--- config.mk ---
export PLATFORM = ihp-sg13g2
export DESIGN_NAME = rf_wb_arbiter
export DESIGN_NICKNAME = d
export VERILOG_FILES = /design/src/rtl/rf_wb_arbiter.sv
export SDC_FILE = /design/constraint.sdc
export NUM_CORES = 1
export LEC_CHECK = 0
export BUFFER_PORTS_ARGS = -buffer_cell sg13g2_buf_2
export CAP_MARGIN = 0
export CORE_ASPECT_RATIO = 1.2
export CORE_MARGIN = 30
export CORE_UTILIZATION = 40
export DETAILED_ROUTE_END_ITERATION = 8
export HOLD_SLACK_MARGIN = 0.03
export SLEW_MARGIN = 15
export SYNTH_ARGS = -nofsm -noshare
export SYNTH_HDL_FRONTEND = slang
export SYNTH_SLANG_ARGS = --single-unit
--- constraint.sdc ---
create_clock -name clk -period 2.28 [get_ports clk]
set_input_delay 0.57 -clock clk [delete_from_list [all_inputs] [get_ports clk]]
set_output_delay 0.57 -clock clk [all_outputs]
set_load 0.01 [all_outputs]
--- src/rtl/rf_wb_arbiter.sv ---
// GPR write-port arbiter: pipeline writeback versus a buffered long-latency-unit FIFO.
// Optional forwarding of pending results is enabled by defining WB_BYPASS_EN.
module rf_wb_arbiter #(
    parameter int DEPTH      = 4,
    parameter int STARVE_MAX = 8
) (
    input  logic        clk,
    input  logic        rst_n,
    input  logic        pipe_we,
    input  logic [4:0]  pipe_waddr,
    input  logic [31:0] pipe_wdata,
    output logic        pipe_stall,
    input  logic        lu_valid,
    input  logic [4:0]  lu_waddr,
    input  logic [31:0] lu_wdata,
    output logic        lu_ready,
    input  logic [4:0]  chk_addr,
    output logic        chk_hit,
    output logic        fwd_valid,
    output logic [31:0] fwd_data,
    output logic        rf_we,
    output logic [4:0]  rf_waddr,
    output logic [31:0] rf_wdata
);

    localparam int AW = $clog2(DEPTH);
    localparam int CW = AW + 1;
    localparam int SW = $clog2(STARVE_MAX + 1);

    logic [CW-1:0] r_wptr;
    logic [CW-1:0] r_rptr;
    logic [4:0]    r_fifo_addr [DEPTH];
    logic [31:0]   r_fifo_data [DEPTH];
    logic [SW-1:0] r_starve;
    logic          r_rf_we;
    logic [4:0]    r_rf_waddr;
    logic [31:0]   r_rf_wdata;

    logic [CW-1:0] w_count;
    logic          w_empty;
    logic          w_full;
    logic          w_push;
    logic          w_pipe_req;
    logic          w_force;
    logic          w_gnt_fifo;
    logic          w_gnt_pipe;
    logic [AW-1:0] w_head;
    logic          w_fifo_hit;
    logic          w_rf_hit;

    assign w_count    = r_wptr - r_rptr;
    assign w_empty    = (w_count == '0);
    assign w_full     = (r_wptr[AW] != r_rptr[AW]) && (r_wptr[AW-1:0] == r_rptr[AW-1:0]);
    assign w_head     = r_rptr[AW-1:0];

    // Writes to r0 complete their handshake but never reach the FIFO or the port.
    assign w_push     = lu_valid && !w_full && (lu_waddr != 5'd0);
    assign w_pipe_req = pipe_we && (pipe_waddr != 5'd0);

    assign w_force    = !w_empty && (r_starve == SW'(STARVE_MAX));
    assign w_gnt_fifo = !w_empty && (w_force || !w_pipe_req);
    assign w_gnt_pipe = !w_force && w_pipe_req;

    assign pipe_stall = w_force;
    assign lu_ready   = !w_full;
    assign rf_we      = r_rf_we;
    assign rf_waddr   = r_rf_waddr;
    assign rf_wdata   = r_rf_wdata;

    always_ff @(posedge clk) begin
        if (w_push) begin
            r_fifo_addr[r_wptr[AW-1:0]] <= lu_waddr;
            r_fifo_data[r_wptr[AW-1:0]] <= lu_wdata;
        end
    end

    always_ff @(posedge clk or negedge rst_n) begin
        if (!rst_n) begin
            r_wptr <= '0;
            r_rptr <= '0;
        end else begin
            if (w_push) begin
                r_wptr <= r_wptr + CW'(1);
            end
            if (w_gnt_fifo) begin
                r_rptr <= r_rptr + CW'(1);
            end
        end
    end

    // Counts pipeline grants taken while a FIFO entry waits; saturates to force a drain.
    always_ff @(posedge clk or negedge rst_n) begin
        if (!rst_n) begin
            r_starve <= '0;
        end else if (w_empty || w_gnt_fifo) begin
            r_starve <= '0;
        end else if (w_gnt_pipe && (r_starve != SW'(STARVE_MAX))) begin
            r_starve <= r_starve + SW'(1);
        end
    end

    always_ff @(posedge clk or negedge rst_n) begin
        if (!rst_n) begin
            r_rf_we    <= 1'b0;
            r_rf_waddr <= 5'd0;
            r_rf_wdata <= 32'd0;
        end else begin
            r_rf_we <= w_gnt_fifo || w_gnt_pipe;
            if (w_gnt_fifo) begin
                r_rf_waddr <= r_fifo_addr[w_head];
                r_rf_wdata <= r_fifo_data[w_head];
            end else if (w_gnt_pipe) begin
                r_rf_waddr <= pipe_waddr;
                r_rf_wdata <= pipe_wdata;
            end
        end
    end

    // The head entry counts as pending even on its pop cycle: the RF sees it two edges later.
    always_comb begin
        logic [AW-1:0] idx;
        idx        = '0;
        w_fifo_hit = 1'b0;
        for (int k = 0; k < DEPTH; k++) begin
            idx = w_head + AW'(k);
            if ((CW'(k) < w_count) && (r_fifo_addr[idx] == chk_addr)) begin
                w_fifo_hit = 1'b1;
            end
        end
    end

    assign w_rf_hit = r_rf_we && (r_rf_waddr == chk_addr);
    assign chk_hit  = (chk_addr != 5'd0) && (w_fifo_hit || w_rf_hit);

`ifdef WB_BYPASS_EN
    logic [31:0] w_fifo_fwd;

    // Walk head to tail so the last match (youngest) wins.
    always_comb begin
        logic [AW-1:0] idx;
        idx        = '0;
        w_fifo_fwd = 32'd0;
        for (int k = 0; k < DEPTH; k++) begin
            idx = w_head + AW'(k);
            if ((CW'(k) < w_count) && (r_fifo_addr[idx] == chk_addr)) begin
                w_fifo_fwd = r_fifo_data[idx];
            end
        end
    end

    assign fwd_valid = chk_hit;
    assign fwd_data  = !chk_hit ? 32'd0 : (w_rf_hit ? r_rf_wdata : w_fifo_fwd);
`else
    assign fwd_valid = 1'b0;
    assign fwd_data  = 32'd0;
`endif

endmodule

Yosys cells after proc, flatten, opt, wreduce, memory -nomap -nowiden
Memory sizes are Yosys's and may differ from the RTL's. Index checks and enable logic that the tools add are counted.

Flip-flop bits (word level): 48. RAM bits: 148. Bits of input ports: 83. Output and inout bits: 74. Word-level logic and storage cells: 68. Memories kept: 2.

Add/sub/neg operators: 7. Order comparisons: 4. Equality and inequality tests: 9. Mux-type cells: 12. Reduce and logical (&&, ||, !) cells: 28.

Memory list: r_fifo_data (depth 4, width 32, rd ports 1, clocked after memory_dff 0, wr ports 1, line 33) `logic [31:0] r_fifo_data [DEPTH];`; r_fifo_addr (depth 4, width 5, rd ports 4, clocked after memory_dff 0, wr ports 1, line 32) `logic [4:0] r_fifo_addr [DEPTH];`.

Operators by type and width (count): $mux W32 (2); $eq A5 B5 Y1 (5); $reduce_bool A5 Y1 (3); $logic_and A1 B1 Y1 (14); $mux W5 (2); $mux W4 (2); $add A3 B1 Y3 const B (2); $lt A1 B3 Y1 const A (2); $lt A2 B3 Y1 const A (2); $mux W1 (6); $add A2 B2 Y2 const B (2); $add A4 B1 Y4 const B (1); $eq A4 B4 Y1 const B (1); $logic_not A1 Y1 (4); $logic_or A1 B1 Y1 (4); $ne A4 B4 Y1 const B (1); $reduce_bool A2 Y1 (2); $logic_not A3 Y1 (1); $sub A3 B3 Y3 (1); $add A2 B1 Y2 const B (1); $eq A2 B2 Y1 (1); $ne A1 B1 Y1 (1).

Depth between registers and ports, before layout
Gate-level depths: netlist (run 1).

Word-level depth: 9. Depth in mapped cells: 10. Depth with buffers taken out: 6.

Worst setup path before layout (run 1)
Ideal clock, no wire load.

Path type: input to output. Start point: input chk_addr[3]. End point: output chk_hit. Data arrival time: 1.252 ns. Slack: 0.458 ns. Cell stages on the path: 6. Buffers on the path: 1. Cell sequence: buf_1 xnor2_1 nand4_1 nor3_1 a221oi_1 a22oi_1.

Word-level cells in the longest chain between the ends: 8.

Ends and longest elaborated chain: from (decl) (line 17) `input logic [4:0] chk_addr,`; $eq A5 B5 Y1 (line 126) `if ((CW'(k) < w_count) && (r_fifo_addr[idx] == chk_addr)) begin`; $logic_and A1 B1 Y1 (line 126); $mux W1 (4 in series) (line 126); $logic_or A1 B1 Y1 (line 133) `assign chk_hit = (chk_addr != 5'd0) && (w_fifo_hit || w_rf_hit);`; $logic_and A1 B1 Y1 (*) (line 133); to (decl) (line 18) `output logic chk_hit,`.

Mark *: on every way between the ends. The rest lies on a longest branch, timed or not.

Worst setup path in the final report (run 1)
Start point: register r_rptr[1]. End point: output chk_hit.

Word-level cells in the longest chain between the ends: 9.

Ends and longest elaborated chain: from (decl) (line 31) `logic [CW-1:0] r_rptr;`; from (signal assigned) (line 86) `r_rptr <= r_rptr + CW'(1);`; $sub A3 B3 Y3 (tied with other cells) (line 51) `assign w_count = r_wptr - r_rptr;`; $lt A1 B3 Y1 (tied with other cells) (line 126); $logic_and A1 B1 Y1 or $eq A5 B5 Y1 (tied branches) (line 126); $mux W1 or $logic_and A1 B1 Y1 (tied branches) (line 126); $mux W1 (2 in series) (line 126); $mux W1 (*) (line 126); $logic_or A1 B1 Y1 (*) (line 133); $logic_and A1 B1 Y1 (*) (line 133).

Marked as above.

==> results.md, run 1 <==
- Maximum number of pins on one net before global-route repair: 17
- Detail Route Metal4 WL: 89 µm
- Routed via count divided by cell count: 5.599
- I/O pins: 157
- Metal3 usage in global routing: 10.17%
- Power density cells: 755.5 mW/mm²
- Max Cap Violations: 0
- Root buffer cell: buf_8
- Metal2 WL: 18,950 µm
- Critical Path AT: 1.61 ns
- Count of buffering cells on the critical path with inverters included: 3
- Length of routed Metal3 wiring: 15,760 µm
- Number of buffers inserted during clock tree synthesis: 49
- Post-detailed-routing wire length: 34,800 µm
- Largest driver fanout on the critical path: 8
- Number of well taps: 0
- CP most frequent cell: buf_8
- Fraction of Metal4 tracks used by global routing: 0%
- Final design utilization: 48.49%
- Setup Viol. Count Final: 0
- Fraction of layout instances using a drive strength above 1: 18.88%
- Hold-critical path endpoint: r_starve[0]
- Final hold violations: 0
- Yosys cell types: 32
- Transition time of the tightest slew-check pin: 0.4444 ns
- Wire length of the first global-routing pass: 51,470 µm
- Die outline height: 291.5 µm
- Area delta synth->final: 20.49%
- Antenna-violating nets left: 0
- Internal reg-to-reg setup slack: 0.45 ns
- Remaining DRCs: 0
- Overall global routing resource usage: 6.187%
- Maximum clock frequency: 0.4583 GHz
- Number of instances in the synthesized netlist: 725
- Setup repair after global routing missed its margin: true
- Most frequently used flop master after synthesis: dfrbpq_1
- Synth area leaders: dfrbpq_1 54%, mux2_1 17%, mux4_1 10%, a21oi_1 3.3%, xnor2_1 2.4%
- CP max-delay cell: dfrbpq_2
- Relative max-transition margin: 82.28%
- Leakage power total: 1578 nW
- Commonest non-fill, non-tap cells in the layout: 194 x dfrbpq_1, 169 x mux2_1, 148 x tiehi
- Net count, final: 1,167
- Fin cells: 1,086
- Number of detailed-route iterations in the first pass: 4
- Violated checks: max-fanout violations
- CP Launch Type: flop
- Width of the chip: 252.9 µm
- Top-area cell type share of the netlist area: 53.76%
- Clock Sinks: 196
- Post-synthesis sequential area ratio: 53.76%
- Critical path class: reg2out
- Depth of the most critical reg-to-reg path: 9
- Total of flip-flops plus latches after synthesis: 196
- Cell Area, Placed: 0.01980 mm²
- Startpoint of the lowest-slack hold path: r_starve[0]
- Required time worst endpoint: 1.71 ns
- Initial standard-cell utilization of the core: 40.24%
- Endpoint of the lowest-slack register-to-register path: r_fifo_data[0][18]
- Diode insertion count for antenna repair: 0
- Core Rows: 61
- Stage delay of the slowest cell on the critical path: 0.25 ns
- Number of design-rule violations left by the first detailed-router iteration: 189
- Minimum clock period: 2.182 ns
- Initial antenna violation count: 1
- Max clock buf depth: 3
- GR Layer Usage Metal2: 15.09%
- Cell depth of the worst min-delay path: 1
- Level count of the clock H-tree: 5
- Number of hold-repair buffers added at the cts stage: 0
- Synthesized area per cell: 24.64 µm²
- Number of global-route vias before repair: 6,822
- Clock Skews: 0.01220 ns
- Worst hold slack after final layout: 0.3004 ns
- Worst reg2reg path startpoint: r_rptr[1]
- Ordered list of cells on the worst path: buf_8 -> buf_8 -> mux4_1 -> xnor2_1 -> nand4_1 -> nor3_2 -> o21ai_1 -> a22oi_1 -> buf_2
- Worst Setup End Kind: output port
- DP Worst Slack: 0.2847 ns
- Family of cells with the greatest summed delay on the critical path: buffers and inverters
- HP Class: reg2reg
- Total number of vias: 6,081
- Most heavily used metal layer in global routing: Metal2
- Final design instance area without fill: 0.02152 mm²
- Clock Latency Late Sink: 0.38 ns
- Max-slew violations: 0
- Post-CTS clock slew at the launch and capture registers of the worst setup and hold paths: 0.03 ns
- Mean routed wirelength per cell: 32.04 µm
- Layout fillers: 2,476
- Placed wire-length estimate: 27,250 µm
- Status: finished, violations left
- Floorplan core area: 0.04438 mm²
- Pins over their fanout limit: 1
- Area of the die: 0.07372 mm²
- Number of cells after detailed placement: 1,020
- Worst-case setup margin in the final layout: 0.09790 ns
- Yosys warning total: 1
- Cell type with the largest total area after synthesis: dfrbpq_1
- CTS tree: done
- Number of I/O port buffers: 123
- Final weighted congestion in routability-driven placement: 0.5553
- GR Overflow Total: 0
- Most common library cell in the layout ignoring fill and taps: dfrbpq_1
- Final clock period utilization by the worst path: 95.71%
- Worst-case vdd ir drop: 12.78 mV
- Post-synthesis instance area: 0.01786 mm²
[state kept, by name (all words and copies together), names as in the netlist]
signal,count
r_fifo_addr,20
r_wptr,3
rf_wdata,32
rf_we,1
rf_waddr,5
r_rptr,3
r_fifo_data,128
r_starve,4
[per-layer routing]
layer   vias to the layer above  share of wire, %
Metal4                        0              0.26
Metal5                        -                 0
Metal3                       22                45
Metal1                     3315                 -
Metal2                     2744                54
[final cells by class]
cell class / count / area [µm²] / share of cell area, %
Sequential cell: 196 / 9605 / 44.63
Multi-Input combinational cell: 436 / 7071 / 32.86
Timing Repair Buffer: 217 / 1989 / 9.240
Clock buffer: 49 / 1504 / 6.989
Tie cell: 181 / 1314 / 6.104
Clock inverter: 4 / 21.77 / 0.1012
Inverter: 3 / 16.33 / 0.07588
[cell usage after synthesis, types with 4 or more instances]
master and number:
and2_1 5, nor2_1 33, dfrbpq_1 196, mux2_1 169
nand4_1 4, buf_4 5, xor2_1 10, nor2b_1 33
buf_16 8, nand3_1 8, buf_8 10, mux4_1 47
nand2_1 8, a21oi_1 64, buf_2 17, xnor2_1 30
o21ai_1 4, buf_1 48
[cell families (layout without fill, tap and decap cells)]
| logic type | count (synthesis) | after routing | share of synthesized area (%) |
|---|---|---|---|
| XOR/XNOR | 40 | 40 | 3.251 |
| other | 2 | 181 | 0.08127 |
| flip-flops | 196 | 196 | 53.76 |
| AO/OA/AOI/OAI | 71 | 71 | 3.677 |
| multiplexers | 216 | 216 | 27.19 |
| buffers and inverters | 91 | 273 | 6.664 |
| AND/OR/NAND/NOR | 109 | 109 | 5.374 |
[stage by stage]
step | total power, mW | TNS, ns
floorplan | 11.88 | 0
global placement | 12.97 | 0
detailed placement | 13.06 | 0
CTS | 16.26 | 0
global route | 17.04 | -0.03303
finish | 16.26 | 0
[worst max-delay path by stage]
stage	cells past startpoint	slack, ns	from	endpoint
after floorplan	6	0.46	chk_addr[3]	chk_hit
after global placement	8	0.28	r_rptr[0]	chk_hit
after detailed placement	8	0.28	r_rptr[0]	chk_hit
after CTS	9	0.03	r_rptr[1]	chk_hit
after global routing	9	-0.03	r_rptr[1]	chk_hit
final	9	0.1	r_rptr[1]	chk_hit
[worst register-to-register path, stage delays in order (launching register included)]
cell      delay, ns
dfrbpq_2       0.25
buf_2          0.15
xnor2_1        0.15
buf_1          0.11
nand4_1        0.05
nor2b_2        0.16
nor2b_2        0.14
nor2b_2        0.20
buf_1          0.28
mux2_1         0.22
[where the power goes]
part           internal (mW)  switching, mW
Clock                   2.09           1.06
Sequential              7.08          0.703
Combinational           3.26           2.06
[timing repair]
action | 4_1_cts | 5_1_grt
hold endpoints to repair | 0 | 0
pin swaps | 0 | 8
endpoints found under the setup margin | 1 | 1
resized for setup | 7 | 7
cloned | 0 | 0
setup buffers | 0 | 13
No activity file was read; power rests on OpenSTA's default activity.
==> inputs of run 2 (changes only) <==
Settings changed: CORE_UTILIZATION 40 to 30.
==> run 2 against run 1 <==
Compared with the run above: the flow still finishes with violations (max-fanout violations); critical path type unchanged; largest power group unchanged; non-clock buffer count up 3; highest routed layer unchanged; clock power hardly changed; worst hold slack got worse by 0.0010 ns; register-to-register slack worse by 0.02 ns; count of clock-buffer cells in the layout is the same; cell count is 0.28% higher; sequential power about the same; global-route usage is 1.1 points lower; clock skew down 0.0027 ns; via count increased by 0.41%; setup slack hardly changed.
==> results.md, run 2 (same netlist as run 1, synthesis figures left out) <==
- Final hold violations: 0 (unchanged)
- Number of cells after detailed placement: 1,024 (+0.39%)
- Internal reg-to-reg setup slack: 0.43 ns (-0.02 ns)
- Final weighted congestion in routability-driven placement: 0.5373 (-3.2%)
- Detail Route Metal4 WL: 180 µm (+100%)
- Level count of the clock H-tree: 5 (unchanged)
- Overall power: 16.25 mW (about the same)
- Area delta synth->final: 20.63%
- CP max-delay cell: mux4_1
- CTS tree: done
- Number of global-route vias before repair: 6,874 (+0.76%)
- Metal2 WL: 19,450 µm (+2.6%)
- Floorplan core area: 0.05880 mm² (+32%)
- Fin cells: 1,089 (+0.28%)
- Total number of vias: 6,106 (+0.41%)
- Number of design-rule violations left by the first detailed-router iteration: 232 (+23%)
- Pins over their fanout limit: 1 (unchanged)
- Worst-case setup margin in the final layout: 0.09808 ns (+0.0001861 ns)
- Count of cell instances traversed by the critical path: 8 (-1)
- Number of detailed-route iterations in the first pass: 6 (+2)
- Endpoint of the lowest-slack register-to-register path: rf_wdata[5]
- DP Worst Slack: 0.2603 ns (-0.02437 ns)
- Max-slew violations: 0 (unchanged)
- Minimum clock period: 2.182 ns (-0.0001861 ns)
- Initial antenna violation count: 0 (-1)
- Number of well taps: 0 (unchanged)
- Diode insertion count for antenna repair: 0 (unchanged)
- Final clock period utilization by the worst path: 95.70% (about the same)
- Post-CTS clock slew at the launch and capture registers of the worst setup and hold paths: 0.03 ns (about the same)
- Stage delay of the slowest cell on the critical path: 0.27 ns (+0.02 ns)
- Worst setup path end: chk_hit
- Fraction of layout instances using a drive strength above 1: 18.64% (-0.24 points)
- Wire length of the first global-routing pass: 53,020 µm (+3.0%)
- Leakage power total: 2470 nW (+57%)
- Net count, final: 1,170 (+0.26%)
- Maximum number of pins on one net before global-route repair: 17 (unchanged)
- HP Class: reg2reg
- Number of hold-repair buffers added at the cts stage: 0 (unchanged)
- Transition time of the tightest slew-check pin: 0.5159 ns (+0.07143 ns)
- Overall global routing resource usage: 5.103% (-1.1 points)
- Ordered list of cells on the worst path: buf_8 -> mux4_1 -> xnor2_1 -> nand4_1 -> nor3_1 -> a221oi_1 -> a22oi_1 -> buf_2
- Most common library cell in the layout ignoring fill and taps: dfrbpq_1
- Count of buffering cells on the critical path with inverters included: 2 (-1)
- Worst hold slack after final layout: 0.2994 ns (-0.001004 ns)
- I/O pins: 157 (unchanged)
- Max clock buf depth: 3 (unchanged)
- Cell Area, Placed: 0.01987 mm² (+0.34%)
- Final sum of negative setup slack: 0 ns (unchanged)
- Critical Path AT: 1.61 ns (about the same)
- Commonest non-fill, non-tap cells in the layout: 194 x dfrbpq_1, 169 x mux2_1, 148 x tiehi
- Family of cells with the greatest summed delay on the critical path: multiplexers
- Status: finished, violations left
- Setup Viol. Count Final: 0 (unchanged)
- Length of routed Metal3 wiring: 16,460 µm (+4.5%)
- Clock Latency Late Sink: 0.38 ns (about the same)
- Post-detailed-routing wire length: 36,090 µm (+3.7%)
- Final design utilization: 36.64% (-12 points)
- Final design instance area without fill: 0.02155 mm² (+0.12%)
- CP Launch Type: flop
- Core Rows: 70 (+15%)
- Relative max-transition margin: 79.43% (-2.8 points)
- Maximum clock frequency: 0.4583 GHz (about the same)
- GR Overflow Total: 0 (unchanged)
- Placed wire-length estimate: 28,790 µm (+5.6%)
- Setup repair after global routing missed its margin: true
- Clock Sinks: 196 (unchanged)
- Die outline height: 327.3 µm (+12%)
- Mean routed wirelength per cell: 33.14 µm (+3.4%)
- Power density cells: 754.3 mW/mm² (-0.16%)
- Max Cap Violations: 0 (unchanged)
- Required time worst endpoint: 1.71 ns (about the same)
- Violated checks: max-fanout violations
- Root buffer cell: buf_8
- Area of the die: 0.09254 mm² (+26%)
- Worst-case vdd ir drop: 16.06 mV (+26%)
- Depth of the most critical reg-to-reg path: 7 (-2)
- Crit path from: r_rptr[0]
- Remaining DRCs: 0 (unchanged)
- Routed via count divided by cell count: 5.607 (+0.13%)
- Critical path class: reg2out
- Worst reg2reg path startpoint: r_rptr[0]
- Number of buffers inserted during clock tree synthesis: 49 (unchanged)
- Worst Setup End Kind: output port
- Number of I/O port buffers: 123 (unchanged)
- Initial standard-cell utilization of the core: 30.37% (-9.9 points)
- Clock Skews: 0.009489 ns (-0.002711 ns)
- Antenna-violating nets left: 0 (unchanged)
- Number of flip-flops in the largest register: 128 (unchanged)
- Width of the chip: 282.7 µm (+12%)
- Largest driver fanout on the critical path: 7 (-1)
- Cell depth of the worst min-delay path: 2 (+1)
==> run 2: how the worst min path moves through the flow <==
stage	endpoint	start
finish	rf_wdata[18]	rf_wdata[18]
global route	rf_wdata[18]	rf_wdata[18]
CTS	r_starve[0]	r_starve[0]
detailed placement	rf_wdata[23]	rf_wdata[23]
global placement	rf_wdata[1]	rf_wdata[1]
floorplan	r_starve[0]	r_starve[0]
==> run 2: worst min-delay path: stages, from the launching register on <==
cell and delay (ns):
dfrbpq_1 0.18, nor2_1 0.06, a21oi_1 0.03
==> run 2: report_power, final <==
group          total, mW  internal [mW]  switching, mW
Combinational       5.32           3.26           2.06
Clock               3.15           2.09           1.06
Sequential          7.78           7.08          0.702
==> run 2: what timing repair did <==
action                     in CTS  in global routing
gates cloned                    0                  0
resized for setup               6                  8
pin swaps                       0                  7
setup endpoints to repair       1                  1
setup buffers                   3                  9
==> run 2: layout make-up <==
cell class | count | area, µm²
timing repair buffer | 220 | 2025
clock buffer | 49 | 1504
clock inverter | 4 | 21.77
sequential | 196 | 9605
fill | 3624 | 37260
tie | 181 | 1314
inverter | 3 | 16.33
multi-input combinational | 436 | 7060
==> run 2: layer usage <==
metal   global-route usage, %  part of all wire, %
Metal2                  12.28                   54
Metal3                  8.500                   46
Metal4                      0                 0.50
Metal5                      0                    0
==> inputs of run 3 (changes only) <==
Settings changed: ABC_AREA set to 1.
==> run 3 against run 2 <==
Compared with the run above: the flow still finishes with violations (max-fanout violations); die area grew 2.9%; critical path depth grew 7; worst hold slack lost 0.012 ns; maximum frequency decreased by 1.7%; synthesized cell count is 64% higher; register-to-register slack worse by 0.14 ns; sequential share of layout area decreased by 1.4 points; sequential cell count is the same; first-iteration DRC count increased by 83%; clock power hardly changed; non-clock buffer count rose by 43; critical endpoint unchanged; highest routed layer unchanged.
==> results.md, run 3 <==
- Number of design-rule violations left by the first detailed-router iteration: 425 (+83%)
- Net count, final: 1,649 (+41%)
- Overall global routing resource usage: 5.714% (+0.61 points)
- Number of detailed-route iterations in the first pass: 5 (-1)
- Length of routed Metal3 wiring: 17,700 µm (+7.5%)
- Internal power: 10.91 mW (-12%)
- Multiplexer share of the synthesized area: 0% (-27 points)
- Worst-case vdd ir drop: 29.69 mV (+85%)
- Critical path class: reg2out
- Total of flip-flops plus latches after synthesis: 196 (unchanged)
- Maximum clock frequency: 0.4507 GHz (-1.7%)
- Number of well taps: 0 (unchanged)
- Worst reg2reg path startpoint: r_rptr[0]
- Area delta synth->final: 20.29%
- Fraction of layout instances using a drive strength above 1: 17.67% (-0.98 points)
- Initial antenna violation count: 0 (unchanged)
- Diode insertion count for antenna repair: 0 (unchanged)
- Remaining DRCs: 0 (unchanged)
- Endpoint of the lowest-slack register-to-register path: rf_wdata[1]
- Clock Latency Late Sink: 0.38 ns (about the same)
- Placed wire-length estimate: 33,520 µm (+16%)
- Post-synthesis sequential area ratio: 51.87% (-1.9 points)
- Number of global-route vias before repair: 8,818 (+28%)
- Number of buffers inserted during clock tree synthesis: 49 (unchanged)
- HP Class: reg2reg
- Synth area leaders: dfrbpq_1 52%, nand2_1 12%, o21ai_1 10%, buf_8 5.0%, inv_1 2.9%
- CTS tree: done
- Critical Path AT: 1.65 ns (+0.04 ns)
- Post-synthesis instance area: 0.01851 mm² (+3.6%)
- Worst Setup End Kind: output port
- Number of I/O port buffers: 123 (unchanged)
- Routed via count divided by cell count: 5.589 (-0.32%)
- Detail Route Metal4 WL: 863 µm (+380%)
- Post-detailed-routing wire length: 42,180 µm (+17%)
- Most common library cell in the layout ignoring fill and taps: nand2_1
- Mean routed wirelength per cell: 26.90 µm (-19%)
- Leakage power total: 2514 nW (+1.8%)
- Minimum clock period: 2.219 ns (+0.03700 ns)
- Level count of the clock H-tree: 5 (unchanged)
- Yosys cell types: 28 (-13%)
- Switching fraction of total power: 30.22% (+6.7 points)
- Max-slew violations: 0 (unchanged)
- Width of the chip: 286.8 µm (+1.4%)
- Core Rows: 71 (+1.4%)
- Max clock buf depth: 3 (unchanged)
- Floorplan core area: 0.06068 mm² (+3.2%)
- Violated checks: max-fanout violations
- Metal2 WL: 23,620 µm (+21%)
- Number of hold-repair buffers added at the cts stage: 0 (unchanged)
- Cell Area, Placed: 0.02042 mm² (+2.8%)
- Setup Viol. Count Final: 0 (unchanged)
- Antenna-violating nets left: 0 (unchanged)
- Final design utilization: 36.70% (+0.061 points)
- Final hold violations: 0 (unchanged)
- Number of instances in the synthesized netlist: 1,189 (+64%)
- Number of flip-flops in the largest register: 128 (unchanged)
- Yosys warning total: 1 (unchanged)
- Clock Sinks: 196 (unchanged)
- Internal reg-to-reg setup slack: 0.29 ns (-0.14 ns)
- Die outline height: 332.1 µm (+1.5%)
- Worst setup path end: chk_hit
- Synthesized area per cell: 15.57 µm² (-37%)
- Status: finished, violations left
- Pins over their fanout limit: 1 (unchanged)
- Transition time of the tightest slew-check pin: 0.4344 ns (-0.08144 ns)
- Area of the die: 0.09524 mm² (+2.9%)
- CP Launch Type: flop
- Commonest non-fill, non-tap cells in the layout: 274 x nand2_1, 204 x o21ai_1, 194 x dfrbpq_1
- Final clock period utilization by the worst path: 97.32% (+1.6 points)
- Relative max-transition margin: 82.67% (+3.2 points)
- Required time worst endpoint: 1.71 ns (about the same)
- Reg power frac: 47.9% (about the same)
- Top-area cell type share of the netlist area: 51.87% (-1.9 points)
- Crit path from: r_rptr[0]
- Wire length of the first global-routing pass: 62,160 µm (+17%)
- Max Cap Violations: 0 (unchanged)
- Most common library cells after synthesis: 310 x nand2_1, 204 x o21ai_1, 196 x dfrbpq_1
- Final weighted congestion in routability-driven placement: 0.5100 (-5.1%)
- GR Overflow Total: 0 (unchanged)
- Number of cells after detailed placement: 1,506 (+47%)
- Setup repair after global routing missed its margin: true
- Overall power: 15.65 mW (-3.7%)
- Part of the power in combinational logic: 32.0% (-0.7 points)
- Post-CTS clock slew at the launch and capture registers of the worst setup and hold paths: 0.03 ns (about the same)
- Depth of the most critical reg-to-reg path: 14 (+7)
- Largest driver fanout on the critical path: 8 (+1)
- Worst-case setup margin in the final layout: 0.06109 ns (-0.03700 ns)
- Synthesized-area fraction occupied by ao, oa, aoi and oai cells: 17.22% (+14 points)
- Total number of vias: 8,764 (+44%)
- Clock group share of total power: 20.2% (+0.8 points)
- I/O pins: 157 (unchanged)
- Simple-gate share of the synthesized area: 17.38% (+12 points)
- Cell type with the largest total area after synthesis: dfrbpq_1
- Clock Skews: 0.01067 ns (+0.001177 ns)
- Fin cells: 1,568 (+44%)
- Most frequently used flop master after synthesis: dfrbpq_1
- Initial standard-cell utilization of the core: 30.51% (+0.14 points)
- Net switching power: 4.729 mW (+24%)
- Xor/xnor cell area share of the yosys netlist: 1.803% (-1.4 points)
- Maximum number of pins on one net before global-route repair: 17 (unchanged)
- DP Worst Slack: 0.1541 ns (-0.1062 ns)
- Main combinational cell family by area after synthesis: simple AND/OR/NAND/NOR gates
- Most common cell in the synthesized netlist: nand2_1
- Power density cells: 702.6 mW/mm² (-6.8%)
- Final design instance area without fill: 0.02227 mm² (+3.4%)
- Root buffer cell: buf_8
-- run 3: cell count changes after synthesis, moves of 16 or more --
| cell | change |
|---|---|
| buf_8 | +29 |
| o21ai_1 | +200 |
| a221oi_1 | +21 |
| mux4_1 | -47 |
| nand3_1 | +28 |
| nand2_1 | +302 |
| a22oi_1 | +24 |
| a21oi_2 | +16 |
| nor2_1 | +17 |
| nor2b_1 | -31 |
| mux2_1 | -169 |
| inv_1 | +97 |
-- run 3: cell type report --
type | instances | area [µm²]
fillers | 3916 | 38410
flip-flops and latches | 196 | 9605
multi-input cells | 771 | 6893
repair buffers | 263 | 2346
clock buffers | 49 | 1504
tie cells | 181 | 1314
inverters | 104 | 584.2
clock inverters | 4 | 21.77
-- run 3: metrics by stage --
step	setup TNS, ns	hold WS (ns)
global route	-0.07813	0.2997
floorplan	0	0.2577
CTS	0	0.2893
global placement	0	0.2768
detailed placement	0	0.2806
finish	0	0.2871
-- run 3: worst min path at each step --
stage | start | to | slack (ns) | cells past startpoint
final | r_fifo_data[1][18] | r_fifo_data[1][18] | 0.29 | 2
after global routing | r_wptr[2] | r_wptr[2] | 0.30 | 1
after CTS | r_fifo_data[1][18] | r_fifo_data[1][18] | 0.29 | 2
after detailed placement | r_fifo_data[1][12] | r_fifo_data[1][12] | 0.28 | 2
after global placement | rf_wdata[21] | rf_wdata[21] | 0.28 | 2
after floorplan | r_starve[0] | r_starve[0] | 0.26 | 1
-- run 3: power by group through the flow --
stage               logic [mW]  clock network (mW)  registers, mW
floorplan                 3.53                   0           7.38
global placement          4.56                   0           7.50
detailed placement        4.64                   0           7.53
CTS                       4.75                3.19           7.50
global route              5.60                3.33           7.61
finish                    5.00                3.15           7.49
-- run 3: timing repair --
action | 4_1_cts | 5_1_grt
endpoints found under the setup margin | 1 | 2
gates resized for setup | 10 | 60
pin swaps | 2 | 9
hold endpoints to repair | 0 | 0
setup buffers | 6 | 3
-- run 3: routing by layer --
layer | track usage [%] | share of wire [%] | vias up
Metal2 | 14.61 | 56 | 4027
Metal3 | 8.776 | 42 | 133
Metal5 | 0 | 0 | -
Metal1 | - | - | 4604
Metal4 | 0 | 2.0 | 0
-- run 3: cells by family after synthesis --
| family | count (synthesis) |
|---|---|
| xor+xnor | 23 |
| simple gates | 425 |
| flops | 196 |
| compound gates | 323 |
| other cells | 2 |
| buf+inv | 220 |
-- run 3: critical path, stage by stage, from the launching register on --
cell	delay (ns)
dfrbpq_2	0.24
buf_8	0.10
inv_8	0.03
buf_8	0.08
nand2_1	0.03
nand2_1	0.08
nand2_1	0.08
nand3_1	0.10
nand2_2	0.05
nand2_2	0.06
nor2_2	0.07
nand2_2	0.05
a21oi_2	0.08
nor2_2	0.05
nor2b_1	0.06
buf_2	0.10
